--- config.mk ---
export PLATFORM = asap7
export DESIGN_NAME = cic_interp_param
export DESIGN_NICKNAME = d
export VERILOG_FILES = /design/src/rtl/cic_pkg.sv /design/src/rtl/cic_comb_m.sv /design/src/rtl/cic_interp_param.sv
export SDC_FILE = /design/constraint.sdc
export NUM_CORES = 1
export LEC_CHECK = 0
export BUFFER_PORTS_ARGS = -buffer_cell BUFx2_ASAP7_75t_R
export CAP_MARGIN = 30
export CORE_ASPECT_RATIO = 1.5
export CORE_MARGIN = 1
export CORE_UTILIZATION = 60
export CORNER = TC
export DETAILED_ROUTE_END_ITERATION = 10
export GPL_TIMING_DRIVEN = 0
export PLACE_DENSITY_LB_ADDON = 0.25
export SYNTH_ARGS = -nofsm -noshare
export SYNTH_HDL_FRONTEND = slang
export SYNTH_SLANG_ARGS = --single-unit
--- constraint.sdc ---
# times in ps, capacitances in fF
create_clock -name clk -period 800 [get_ports clk]
set_clock_uncertainty 15 [all_clocks]
set_input_delay 80 -clock clk [delete_from_list [all_inputs] [get_ports clk]]
set_output_delay 80 -clock clk [all_outputs]
set_load 1 [all_outputs]
--- src/rtl/cic_pkg.sv ---
// cic_pkg: shared constants and width helpers for the CIC interpolator.
// Width math is evaluated at elaboration time only.
package cic_pkg;

  localparam int MAX_N = 6;
  localparam int MAX_R = 64;

  function automatic int clog2(input int v);
    int r;
    r = 0;
    for (int i = 0; i < 31; i++) begin
      if ((1 << i) < v) r = i + 1;
    end
    return r;
  endfunction

  function automatic int cic_wfull(
    input int win,
    input int n,
    input int r,
    input int m
  );
    return win + n * clog2(r * m);
  endfunction

  // Bit offset of comb segment k in the packed comb bus;
  // segment k is win+k bits wide.
  function automatic int cic_off(
    input int win,
    input int k
  );
    return k * win + (k * (k - 1)) / 2;
  endfunction

endpackage

--- src/rtl/cic_comb_m.sv ---
// cic_comb_m: one valid-qualified comb stage, y = x - x[n-M].
// Output grows by one bit; delay line moves only on valid.
module cic_comb_m
  import cic_pkg::*;
#(
  parameter int W = 16,
  parameter int M = 1
) (
  input  logic         clk,
  input  logic         rst,
  input  logic [W-1:0] x,
  input  logic         vld_in,
  output logic [W:0]   y,
  output logic         vld_out
);

  logic [W-1:0] dly [M];

  // difference against the M-deep history, advance on valid
  always_ff @(posedge clk or negedge rst) begin
    if (!rst) begin
      for (int i = 0; i < M; i++) dly[i] <= '0;
      y       <= '0;
      vld_out <= 1'b0;
    end else begin
      vld_out <= vld_in;
      if (vld_in) begin
        y      <= {x[W-1], x} - {dly[M-1][W-1], dly[M-1]};
        dly[0] <= x;
        for (int i = 1; i < M; i++) dly[i] <= dly[i-1];
      end
    end
  end

endmodule

--- src/rtl/cic_interp_param.sv ---
// cic_interp_param: N combs, xR zero-stuffer, N integrators.
// Macro CIC_ROUND_EN: round/saturate output reduction, +1 stage.
module cic_interp_param
  import cic_pkg::*;
#(
  parameter int WIN  = 16,
  parameter int N    = 3,
  parameter int R    = 4,
  parameter int M    = 1,
  parameter int WOUT = 22
) (
  input  logic            clk,
  input  logic            rst,
  input  logic [WIN-1:0]  i_data,
  input  logic            val_in,
  output logic            in_ready,
  output logic [WOUT-1:0] o_data,
  output logic            val_out,
  output logic            overrun
);

  localparam int WFULL = cic_wfull(WIN, N, R, M);
  localparam int WC    = WIN + N;
  localparam int WX    = (WFULL > WC) ? WFULL : WC;
  localparam int CW    = (clog2(R) > 0) ? clog2(R) : 1;
  localparam int TOT   = cic_off(WIN, N + 1);
  localparam logic [CW-1:0] RLD = CW'(R - 1);

  logic [CW-1:0] gap;
  logic          take;

  assign in_ready = (gap == '0);
  assign take     = val_in & in_ready;

  // input spacing counter and sticky drop flag
  always_ff @(posedge clk or negedge rst) begin
    if (!rst) begin
      gap     <= '0;
      overrun <= 1'b0;
    end else begin
      if (take)
        gap <= RLD;
      else if (gap != '0)
        gap <= gap - CW'(1);
      if (val_in && !in_ready)
        overrun <= 1'b1;
    end
  end

  logic [TOT-1:0] cbus;
  logic [N:0]     cv;

  assign cbus[WIN-1:0] = i_data;
  assign cv[0]         = take;

  for (genvar k = 0; k < N; k++) begin : g_comb
    cic_comb_m #(
      .W(WIN + k),
      .M(M)
    ) u_comb (
      .clk     (clk),
      .rst     (rst),
      .x       (cbus[cic_off(WIN, k) +: WIN + k]),
      .vld_in  (cv[k]),
      .y       (cbus[cic_off(WIN, k + 1) +: WIN + k + 1]),
      .vld_out (cv[k+1])
    );
  end

  logic [WX-1:0]    ext;
  logic [WFULL-1:0] ex_in;

  assign ext   = WX'($signed(cbus[cic_off(WIN, N) +: WC]));
  assign ex_in = ext[WFULL-1:0];

  logic [WFULL-1:0] ex_d;
  logic             ex_v;
  logic [CW-1:0]    ex_cnt;

  // zero-stuffer: sample, then R-1 zeros on back-to-back cycles
  always_ff @(posedge clk or negedge rst) begin
    if (!rst) begin
      ex_d   <= '0;
      ex_v   <= 1'b0;
      ex_cnt <= '0;
    end else if (cv[N]) begin
      ex_d   <= ex_in;
      ex_v   <= 1'b1;
      ex_cnt <= RLD;
    end else if (ex_cnt != '0) begin
      ex_d   <= '0;
      ex_v   <= 1'b1;
      ex_cnt <= ex_cnt - CW'(1);
    end else begin
      ex_d   <= '0;
      ex_v   <= 1'b0;
    end
  end

  logic [N-1:0][WFULL-1:0] acc;
  logic [N-1:0]            iv;

  // integrator chain, modulo-2^WFULL accumulation
  always_ff @(posedge clk or negedge rst) begin
    if (!rst) begin
      acc <= '0;
      iv  <= '0;
    end else begin
      iv[0] <= ex_v;
      if (ex_v)
        acc[0] <= acc[0] + ex_d;
      for (int k = 1; k < N; k++) begin
        iv[k] <= iv[k-1];
        if (iv[k-1])
          acc[k] <= acc[k] + acc[k-1];
      end
    end
  end

  logic [WOUT-1:0] trunc;

  assign trunc = acc[N-1][WFULL-1 -: WOUT];

`ifdef CIC_ROUND_EN
  if (WOUT < WFULL) begin : g_rnd
    localparam int D = WFULL - WOUT;
    localparam logic [WOUT-1:0] MAXP =
      {1'b0, {(WOUT-1){1'b1}}};

    logic [WOUT-1:0] o_r;
    logic            v_r;
    logic            half;

    assign half = acc[N-1][D-1];

    // round half up; clamp at max positive on overflow
    always_ff @(posedge clk or negedge rst) begin
      if (!rst) begin
        o_r <= '0;
        v_r <= 1'b0;
      end else begin
        v_r <= iv[N-1];
        if (iv[N-1])
          o_r <= (half && trunc == MAXP) ?
                 MAXP : trunc + WOUT'(half);
      end
    end

    assign o_data  = o_r;
    assign val_out = v_r;
  end else begin : g_pass
    assign o_data  = trunc;
    assign val_out = iv[N-1];
  end
`else
  assign o_data  = trunc;
  assign val_out = iv[N-1];
`endif

endmodule
==> flow_summary.ini, run 1 <==
[yosys]
syn_area_per_cell_um2 = 0.142
async_flop_share_pct = 100
synth_cell_types = 41
synth_ff_type = DFFASRHQNx1
yosys_warnings = 1
ys_seq_area_share_pct = 34.3
syn_inst = 1570
syn_area_um2 = 223
ys_seq_elements = 202

[sta]
max_freq_ghz = 2.06
setup_viol = 0
period_share_pct = 60.7
relSlewSlack_pct = 41.9
fin_setup_tns_ps = 0
maxSlewViolCount = 0
min_period_ps = 486
worstMarginPinSlew_ps = 186
fin_hold_ws_ps = 5.69
rsz0062_at_grt = false
finalHoldViolCount = 0

[die]
rows = 87
io_pins = 44
die_width_um = 17.8
die_h_um = 25.6
core_um2 = 369
die-area_um2 = 455
initial_utilization_pct = 60.5

[routing]
ant_nets = 0
via_per_inst = 6.88
drc = 0
wl_um = 3900
detail_route.wl_per_cell_um = 1.94
firstDrtPassIters = 4
vias = 13862
drt_iter0_drc = 224

[grt]
grt_pass1_wl_um = 6310
grt_usage_pct = 10.4
use_m3_pct = 29.7
m2_usage_pct = 16.9
top_usage_layer = M3
grt_pass1_vias = 13451
overflow = 0
grt_max_degree = 83
grt_util_m4_pct = 1.20

[clock_tree]
post_cts_resized = 0
max-clock-path-buffers = 3
cts_sinks = 202
hold_buffers = 1
cts_buffers = 13
cts_root_buffer = BUFx8
cts.htree.levels = 1
insertion_delay_ps = 84
tritoncts = built
cts_setup_buffers = 0
path_clk_slew_ps = 16

[setup_path]
crit_arrival_ps = 530
setup.worst_path.start_class = register
crit_fanout = 3
critical_path_required_ps = 844
end_kind = register
path_class = register to register

[placed_design]
place.detailed.hpwl_um = 3190
placedCellCount = 1990
gp_congestion = 0.572
io_buffers = 43

[finish]
drive_above_1_share_pct = 47.0
nets = 1861
final_cell_mix = DFFASRHQNx1, TIEHIx1, BUFx2
diodes = 0
syn2layout_area_growth_pct = 10.2
stdcell_count = 2014
n_fill_cell = 2010

[job]
timing.max_cap.violations = 0

[status]
status = finished clean

[worst_hold_path]
hold_class = primary input to register
state kept, by name (all words and copies together), names as in the netlist:
signal                 flops
o_data                    22
overrun                    1
acc                       44
gap                        2
g_comb.u_comb.y           54
ex_cnt                     2
g_comb.u_comb.dly         51
ex_d                      19
ex_v                       1
g_comb.u_comb.vld_out      3
iv                         3
logic make-up after synthesis:
family | Yosys count | synth area share [%]
simple gates | 483 | 19.4
buf+inv | 195 | 5.18
other cells | 1 | 0.0196
flops | 202 | 34.3
fa+ha+maj | 79 | 4.94
compound gates | 356 | 17.9
xor+xnor | 254 | 18.3
worst max-delay path: stages (launching register included):
cell	delay (ps)
DFFASRHQNx1	64
INVx1	19
AND2x2	24
FAx1	26
MAJx2	37
MAJx2	32
AO21x1	33
AO21x1	32
AO221x1	37
MAJx2	31
AOI21x1	20
FAx1	62
AO21x1	28
through the flow:
stage               area (µm²)  setup WS, ps  util, %
finish                     246           314     66.7
CTS                        246           310     66.7
global placement           240           319     65.1
detailed placement         241           315     65.4
global route               246           300     66.7
floorplan                  232           370        -
metal layers:
| layer | vias up | wire length [µm] |
|---|---|---|
| M3 | 387 | 2580 |
| M4 | 30 | 158 |
| M5 | 0 | 40 |
| M1 | 5458 | - |
| M6 | 0 | 0 |
| M7 | - | 0 |
| M2 | 7987 | 1120 |
path summary, 6_finish.rpt:
path                                         startpoint                        to  slack [ps]  depth (start not counted)
worst max-delay path            g_comb[1].u_comb.dly[0]    g_comb[1].u_comb.y[16]         314                         12
worst min-delay path                             val_in                   overrun           6                          3
worst max register to register  g_comb[1].u_comb.dly[0]    g_comb[1].u_comb.y[16]         314                         12
worst min register to register   g_comb[2].u_comb.y[18]                  ex_d[20]          37                          1
max in group asynchronous                           rst  g_comb[1].u_comb.dly[15]         610                          4
min in group asynchronous                           rst                   acc[18]          11                          3
Yosys cell counts (6+ instances only):
library cell | n | area share, %
DFFASRHQNx1 | 202 | 34
AND2x2 | 131 | 5.1
XNOR2x2 | 131 | 9.4
NAND2x1 | 122 | 4.8
OA21x2 | 121 | 5.5
XOR2x2 | 111 | 8.0
INVx1 | 98 | 1.9
AO21x1 | 92 | 3.6
BUFx2 | 87 | 2.8
OR2x2 | 80 | 3.1
MAJx2 | 70 | 4.1
NOR2x1 | 62 | 2.4
AND3x1 | 32 | 1.3
OAI21x1 | 29 | 1.5
OA211x2 | 28 | 1.5
OR3x1 | 26 | 1.0
AOI21x1 | 20 | 1.0
AO22x1 | 14 | 0.82
XNOR2x1 | 12 | 0.94
AO221x1 | 11 | 0.72
OA22x2 | 11 | 0.72
AND4x1 | 10 | 0.46
OR4x1 | 10 | 0.46
BUFx3 | 9 | 0.35
FAx1 | 9 | 0.82
AO32x1 | 6 | 0.31
NAND3x1 | 6 | 0.43
final cells by class:
type	instances	area (µm²)	area share, %
Multi-Input combinational cell	1172	135	54.9
Sequential cell	202	76.6	31.1
Tie cell	202	8.84	3.59
Buffer	97	7.28	2.96
Tap cell	174	5.07	2.06
Inverter	98	4.29	1.74
Clock buffer	17	4.23	1.72
Timing Repair Buffer	47	4.23	1.72
Clock inverter	5	0.525	0.213
Power of run 1 is not shown: default switching activity piles up to over one toggle a cycle in this logic, so the estimate is an artifact.
==> run 2, diff against run 1 <==
Settings changed: ABC_AREA from default to 1.
Clock period 800 ps to 490 ps, I/O delays scaled along.
==> flow_summary.ini, run 2 <==
[sta]
period_share_pct = 82.6
fin_hold_ws_ps = -3.91
max_freq_ghz = 2.47
finalHoldViolCount = 3
relSlewSlack_pct = 52.6
fin_ws_ps = 85.3
setup_viol = 0
rsz0062_at_grt = false
maxSlewViolCount = 0
min_period_ps = 405
worstMarginPinSlew_ps = 152
fin_setup_tns_ps = 0

[grt]
grt_max_degree = 83
overflow = 0
grt_pass1_wl_um = 6930
grt_usage_pct = 10.8
grt_pass1_vias = 15177

[setup_path]
path_depth = 10
timing.rr.end = g_comb[1].u_comb.y[16]
setup.worst_path.start_class = register
crit_fanout = 4
cp_top_family = compound AO/OA/AOI/OAI gates
crit_end = g_comb[1].u_comb.y[16]
crit_buf_inv = 1
crit_path_top_delay_cell = DFFASRHQNx1
critical_path_required_ps = 538
critPathMaxStageDelay_ps = 78
path_cells = NAND2x1 > INVx1 > FAx1 > NAND3x1 > AOI21x1 > OAI21x1 > OAI21x1 > AOI221x1 > FAx1 > AO21x1
rr_worst_depth = 10
end_kind = register
crit_arrival_ps = 453
r2r-start = g_comb[0].u_comb.y[0]
path_class = register to register
rrSetupSlack_ps = 85
crit_path_start = g_comb[0].u_comb.y[0]

[yosys]
yosys.area.top_type = DFFASRHQNx1
ys_seq_area_share_pct = 31.8
synth_cell_types = 37
async_flop_share_pct = 100
yosysMostFrequentCell = NOR2x1
ys_seq_elements = 202
synth_common_cells = NOR2x1, INVx1, DFFASRHQNx1, NAND2x1, AO21x1
syn_inst = 1881
synthTopCellsByArea = DFFASRHQNx1, NOR2x1, XOR2x2
syn_area_per_cell_um2 = 0.128
yosysTopAreaCellShare_pct = 31.8
syn_area_um2 = 241
yosys_warnings = 1
synth_ff_type = DFFASRHQNx1

[job]
timing.max_cap.violations = 0

[power_and_ir_drop]
finalPower_uw = 4990
vdd_drop_max_v = 0.00862
leakage_uw = 0.176
powerDensity_mw_per_mm2 = 18700

[die]
io_pins = 44
initial_utilization_pct = 60.7
die_h_um = 26.5
core_um2 = 396
die-area_um2 = 487
die_width_um = 18.3
rows = 90

[finish]
utilization_pct = 67.2
n_fill_cell = 2070
drive_above_1_share_pct = 24.0
largest_registers = g_comb.u_comb.y (54), g_comb.u_comb.dly (51), acc (44)
largest_reg_flops = 54
final_cell_mix = NOR2x1, INVx1, DFFASRHQNx1, TIEHIx1, NAND2x1
regMostFlops = g_comb.u_comb.y
diodes = 0
nets = 2207
syn2layout_area_growth_pct = 10.7
mostFrequentLayoutCell = NOR2x1

[routing]
drt_iter0_drc = 131
firstDrtPassIters = 4
via_per_inst = 6.40
wl_um = 4300
ant_nets = 0
detail_route.wl_per_cell_um = 1.82
vias = 15146
drc = 0

[placed_design]
dp_slack_ps = 88.0
place.detailed.hpwl_um = 3660
io_buffers = 43
gp_congestion = 0.586

[clock_tree]
max-clock-path-buffers = 3
cts_sinks = 202
cts_buffers = 13
insertion_delay_ps = 83
cts_root_buffer = BUFx8
tritoncts = built
path_clk_slew_ps = 21
cts.htree.levels = 1

[worst_hold_path]
hold_class = primary input to async pin

[status]
status = finished, violations left
violations = negative hold slack
-- run 2: tightest hold or removal path, cell delays in order --
cell and delay [ps]:
BUFx2 13, BUFx2 17, BUFx6f 16, BUFx24 26
-- run 2: worst min-delay path by stage --
stage / startpoint / endpoint / slack (ps) / cells after the start
global placement: g_comb[2].u_comb.y[15] / ex_d[15] / 39 / 1
finish: rst / acc[17] / -4 / 4
CTS: val_in / gap[0] / 2 / 3
global route: i_data[1] / g_comb[0].u_comb.dly[1] / 2 / 4
floorplan: rst / acc[0] / 13 / 0
detailed placement: g_comb[2].u_comb.y[11] / ex_d[11] / 40 / 1
-- run 2: area by class of cell --
class / instances / area, µm² / area share, %
multi-input combinational: 1344 / 145 / 54.4
sequential: 202 / 76.6 / 28.8
inverter: 240 / 10.6 / 3.98
tie: 202 / 8.84 / 3.32
buffer: 94 / 8.54 / 3.21
timing repair buffer: 82 / 6.88 / 2.58
tap: 180 / 5.25 / 1.97
clock buffer: 18 / 4.43 / 1.66
clock inverter: 3 / 0.306 / 0.115
-- run 2: cells by family (layout without fill, tap and decap cells) --
kind of cell,after synthesis,after routing,share of synthesized area [%]
xor gates and xnor gates,192,192,12.8
other,1,202,0.0182
AOI/OAI and AO/OA,503,503,22.4
DFF,202,202,31.8
and+or+nand+nor,634,634,23.9
buffers and inverters,334,437,7.95
adders and majority gates,15,15,1.09
-- run 2: report_power, final --
part	internal, µW	switching [µW]
sequential	800	234
combinational	1630	1950
clock	191	174
-- run 2: through the flow --
step	cells	instance area (µm²)
6_report	2365	266
5_1_grt	2365	266
4_1_cts	2365	266
3_5_place_dp	2307	259
3_3_place_gp	2305	258
2_1_floorplan	2082	249
-- run 2: timing repair --
item | CTS | global route
setup buffers | 0 | 0
hold buffers | 37 | 0
hold endpoints to repair | 89 | 0
-- run 2: routing by layer --
layer / vias up / wire (µm) / global-route usage [%] / share of wire [%]
M7: - / 0 / 0 / 0
M6: 0 / 0 / 0 / 0
M5: 0 / 132 / 2.50 / 3.1
M4: 70 / 144 / 1.21 / 3.4
M3: 371 / 2940 / 31.4 / 68
M2: 8467 / 1080 / 15.4 / 25
M1: 6238 / - / - / -
Note: power is estimated with default switching activity, not from simulation.
==> run 3, diff against run 2 <==
Clock period 490 ps to 380 ps, I/O delays scaled along.
==> flow_summary.ini, run 3 (synthesis gave the netlist of run 2 again) <==
[sta]
max_freq_ghz = 2.70
maxSlewViolCount = 0
rsz0062_at_grt = true
setup_viol = 0
fin_setup_tns_ps = 0
finalHoldViolCount = 0
worstMarginPinSlew_ps = 153
min_period_ps = 371
relSlewSlack_pct = 52.2
period_share_pct = 97.5

[job]
timing.max_cap.violations = 0

[die]
die-area_um2 = 487
rows = 90
io_pins = 44
initial_utilization_pct = 60.7
die_width_um = 18.3
core_um2 = 396
die_h_um = 26.5

[power_and_ir_drop]
p_sw_uw = 3060
p_int_uw = 3430
p_sw_share_pct = 47.2
powerDensity_mw_per_mm2 = 24200
leakage_uw = 0.178
combPwrFrac_pct = 72.2
clockPowerShare_pct = 7.3
vdd_drop_max_v = 0.0111
power_frac_seq_pct = 20.5

[grt]
overflow = 0
grt_pass1_vias = 15266
grt_pass1_wl_um = 6980
grt_max_degree = 83
grt_usage_pct = 10.9

[setup_path]
crit_buf_inv = 2
crit_fanout = 3
rr_worst_depth = 11
path_cells = INVx2 > NAND2x1 > INVx2 > FAx1 > NAND3x1 > AOI21x1 > OAI21x1 > OAI21x1 > AOI221x1 > FAx1 > AO21x1
setup.worst_path.start_class = register
path_depth = 11
end_kind = register
critPathMaxStageDelay_ps = 60
crit_path_top_delay_cell = DFFASRHQNx1
path_class = register to register
critical_path_required_ps = 429
crit_end = g_comb[1].u_comb.y[16]
crit_arrival_ps = 419
cp_top_family = compound AO/OA/AOI/OAI gates
rrSetupSlack_ps = 9
crit_path_start = g_comb[1].u_comb.dly[0]
timing.rr.end = g_comb[1].u_comb.y[16]
r2r-start = g_comb[1].u_comb.dly[0]

[routing]
firstDrtPassIters = 4
wl_um = 4330
detail_route.wl_per_cell_um = 1.81
via_per_inst = 6.40
drc = 0
drt_iter0_drc = 139
vias = 15301
ant_nets = 0

[worst_hold_path]
hold_class = primary input to async pin

[placed_design]
gp_congestion = 0.586
io_buffers = 43
postPlaceCellArea_um2 = 259
place.detailed.hpwl_um = 3660

[clock_tree]
tritoncts = built
cts_sinks = 202
cts_buffers = 13
max-clock-path-buffers = 3
cts_root_buffer = BUFx8
insertion_delay_ps = 83
path_clk_slew_ps = 21
cts.htree.levels = 1

[finish]
drive_above_1_share_pct = 25.0
n_fill_cell = 2058
final_cell_mix = NOR2x1, INVx1, DFFASRHQNx1, TIEHIx1, NAND2x1
largest_reg_flops = 54
largest_registers = g_comb.u_comb.y (54), g_comb.u_comb.dly (51), acc (44)
syn2layout_area_growth_pct = 11.5
stdcell_area_um2 = 268
regMostFlops = g_comb.u_comb.y
mostFrequentLayoutCell = NOR2x1
nets = 2232
diodes = 0

[status]
status = finished clean
==> run 3: cell type report <==
cell class	count	area, µm²	area share, %
inverter	240	10.6	3.97
sequential	202	76.6	28.5
timing repair buffer	107	8.82	3.29
clock buffer	18	4.43	1.65
buffer	94	8.54	3.19
tie	202	8.84	3.29
tap	180	5.25	1.96
clock inverter	3	0.306	0.114
multi-input combinational	1344	145	54.0
==> run 3: per-stage QoR <==
step	setup WS, ps	power (µW)	cells	hold WS [ps]	util [%]
6_report	9.49	6490	2390	1.04	67.7
3_3_place_gp	-61.4	5880	2305	39.3	65.0
4_1_cts	-5.46	6480	2386	2.88	67.6
5_1_grt	-5.19	6730	2390	1.31	67.7
2_1_floorplan	23.2	5480	2082	1.84	-
3_5_place_dp	-22.0	5960	2307	32.9	65.3
==> run 3: power groups by stage <==
stage | clock network (µW) | logic, µW | registers (µW)
5_1_grt | 493 | 4880 | 1350
3_3_place_gp | 0 | 4540 | 1340
4_1_cts | 475 | 4670 | 1340
3_5_place_dp | 0 | 4610 | 1350
6_report | 472 | 4680 | 1330
2_1_floorplan | 0 | 4160 | 1310
==> run 3: worst min path at each step <==
stage | startpoint | end | slack (ps) | cells past startpoint
5_1_grt | i_data[0] | g_comb[0].u_comb.y[0] | 1 | 4
2_1_floorplan | rst | acc[0] | 2 | 0
3_5_place_dp | rst | o_data[20] | 33 | 1
4_1_cts | i_data[0] | g_comb[0].u_comb.y[0] | 3 | 4
6_report | rst | acc[17] | 1 | 5
3_3_place_gp | g_comb[2].u_comb.y[15] | ex_d[15] | 39 | 1
==> run 3: tightest hold or removal path, stage by stage <==
cell and delay (ps):
BUFx2 13, BUFx2 16, BUFx2 17, BUFx6f 16, BUFx24 25
==> run 3: metal layers <==
layer / vias to the layer above / global-route usage (%) / wire [µm]
M3: 402 / 31.5 / 2950
M4: 78 / 1.24 / 155
M7: - / 0 / 0
M5: 0 / 2.50 / 134
M6: 0 / 0 / 0
M2: 8532 / 15.6 / 1090
M1: 6289 / - / -
==> run 3: what timing repair did <==
action                                  in CTS  in global routing
endpoints found under the setup margin       5                  5
endpoints found under the hold margin       91                  0
pin swaps                                   10                  3
hold buffers                                54                  0
setup buffers                                4                  4
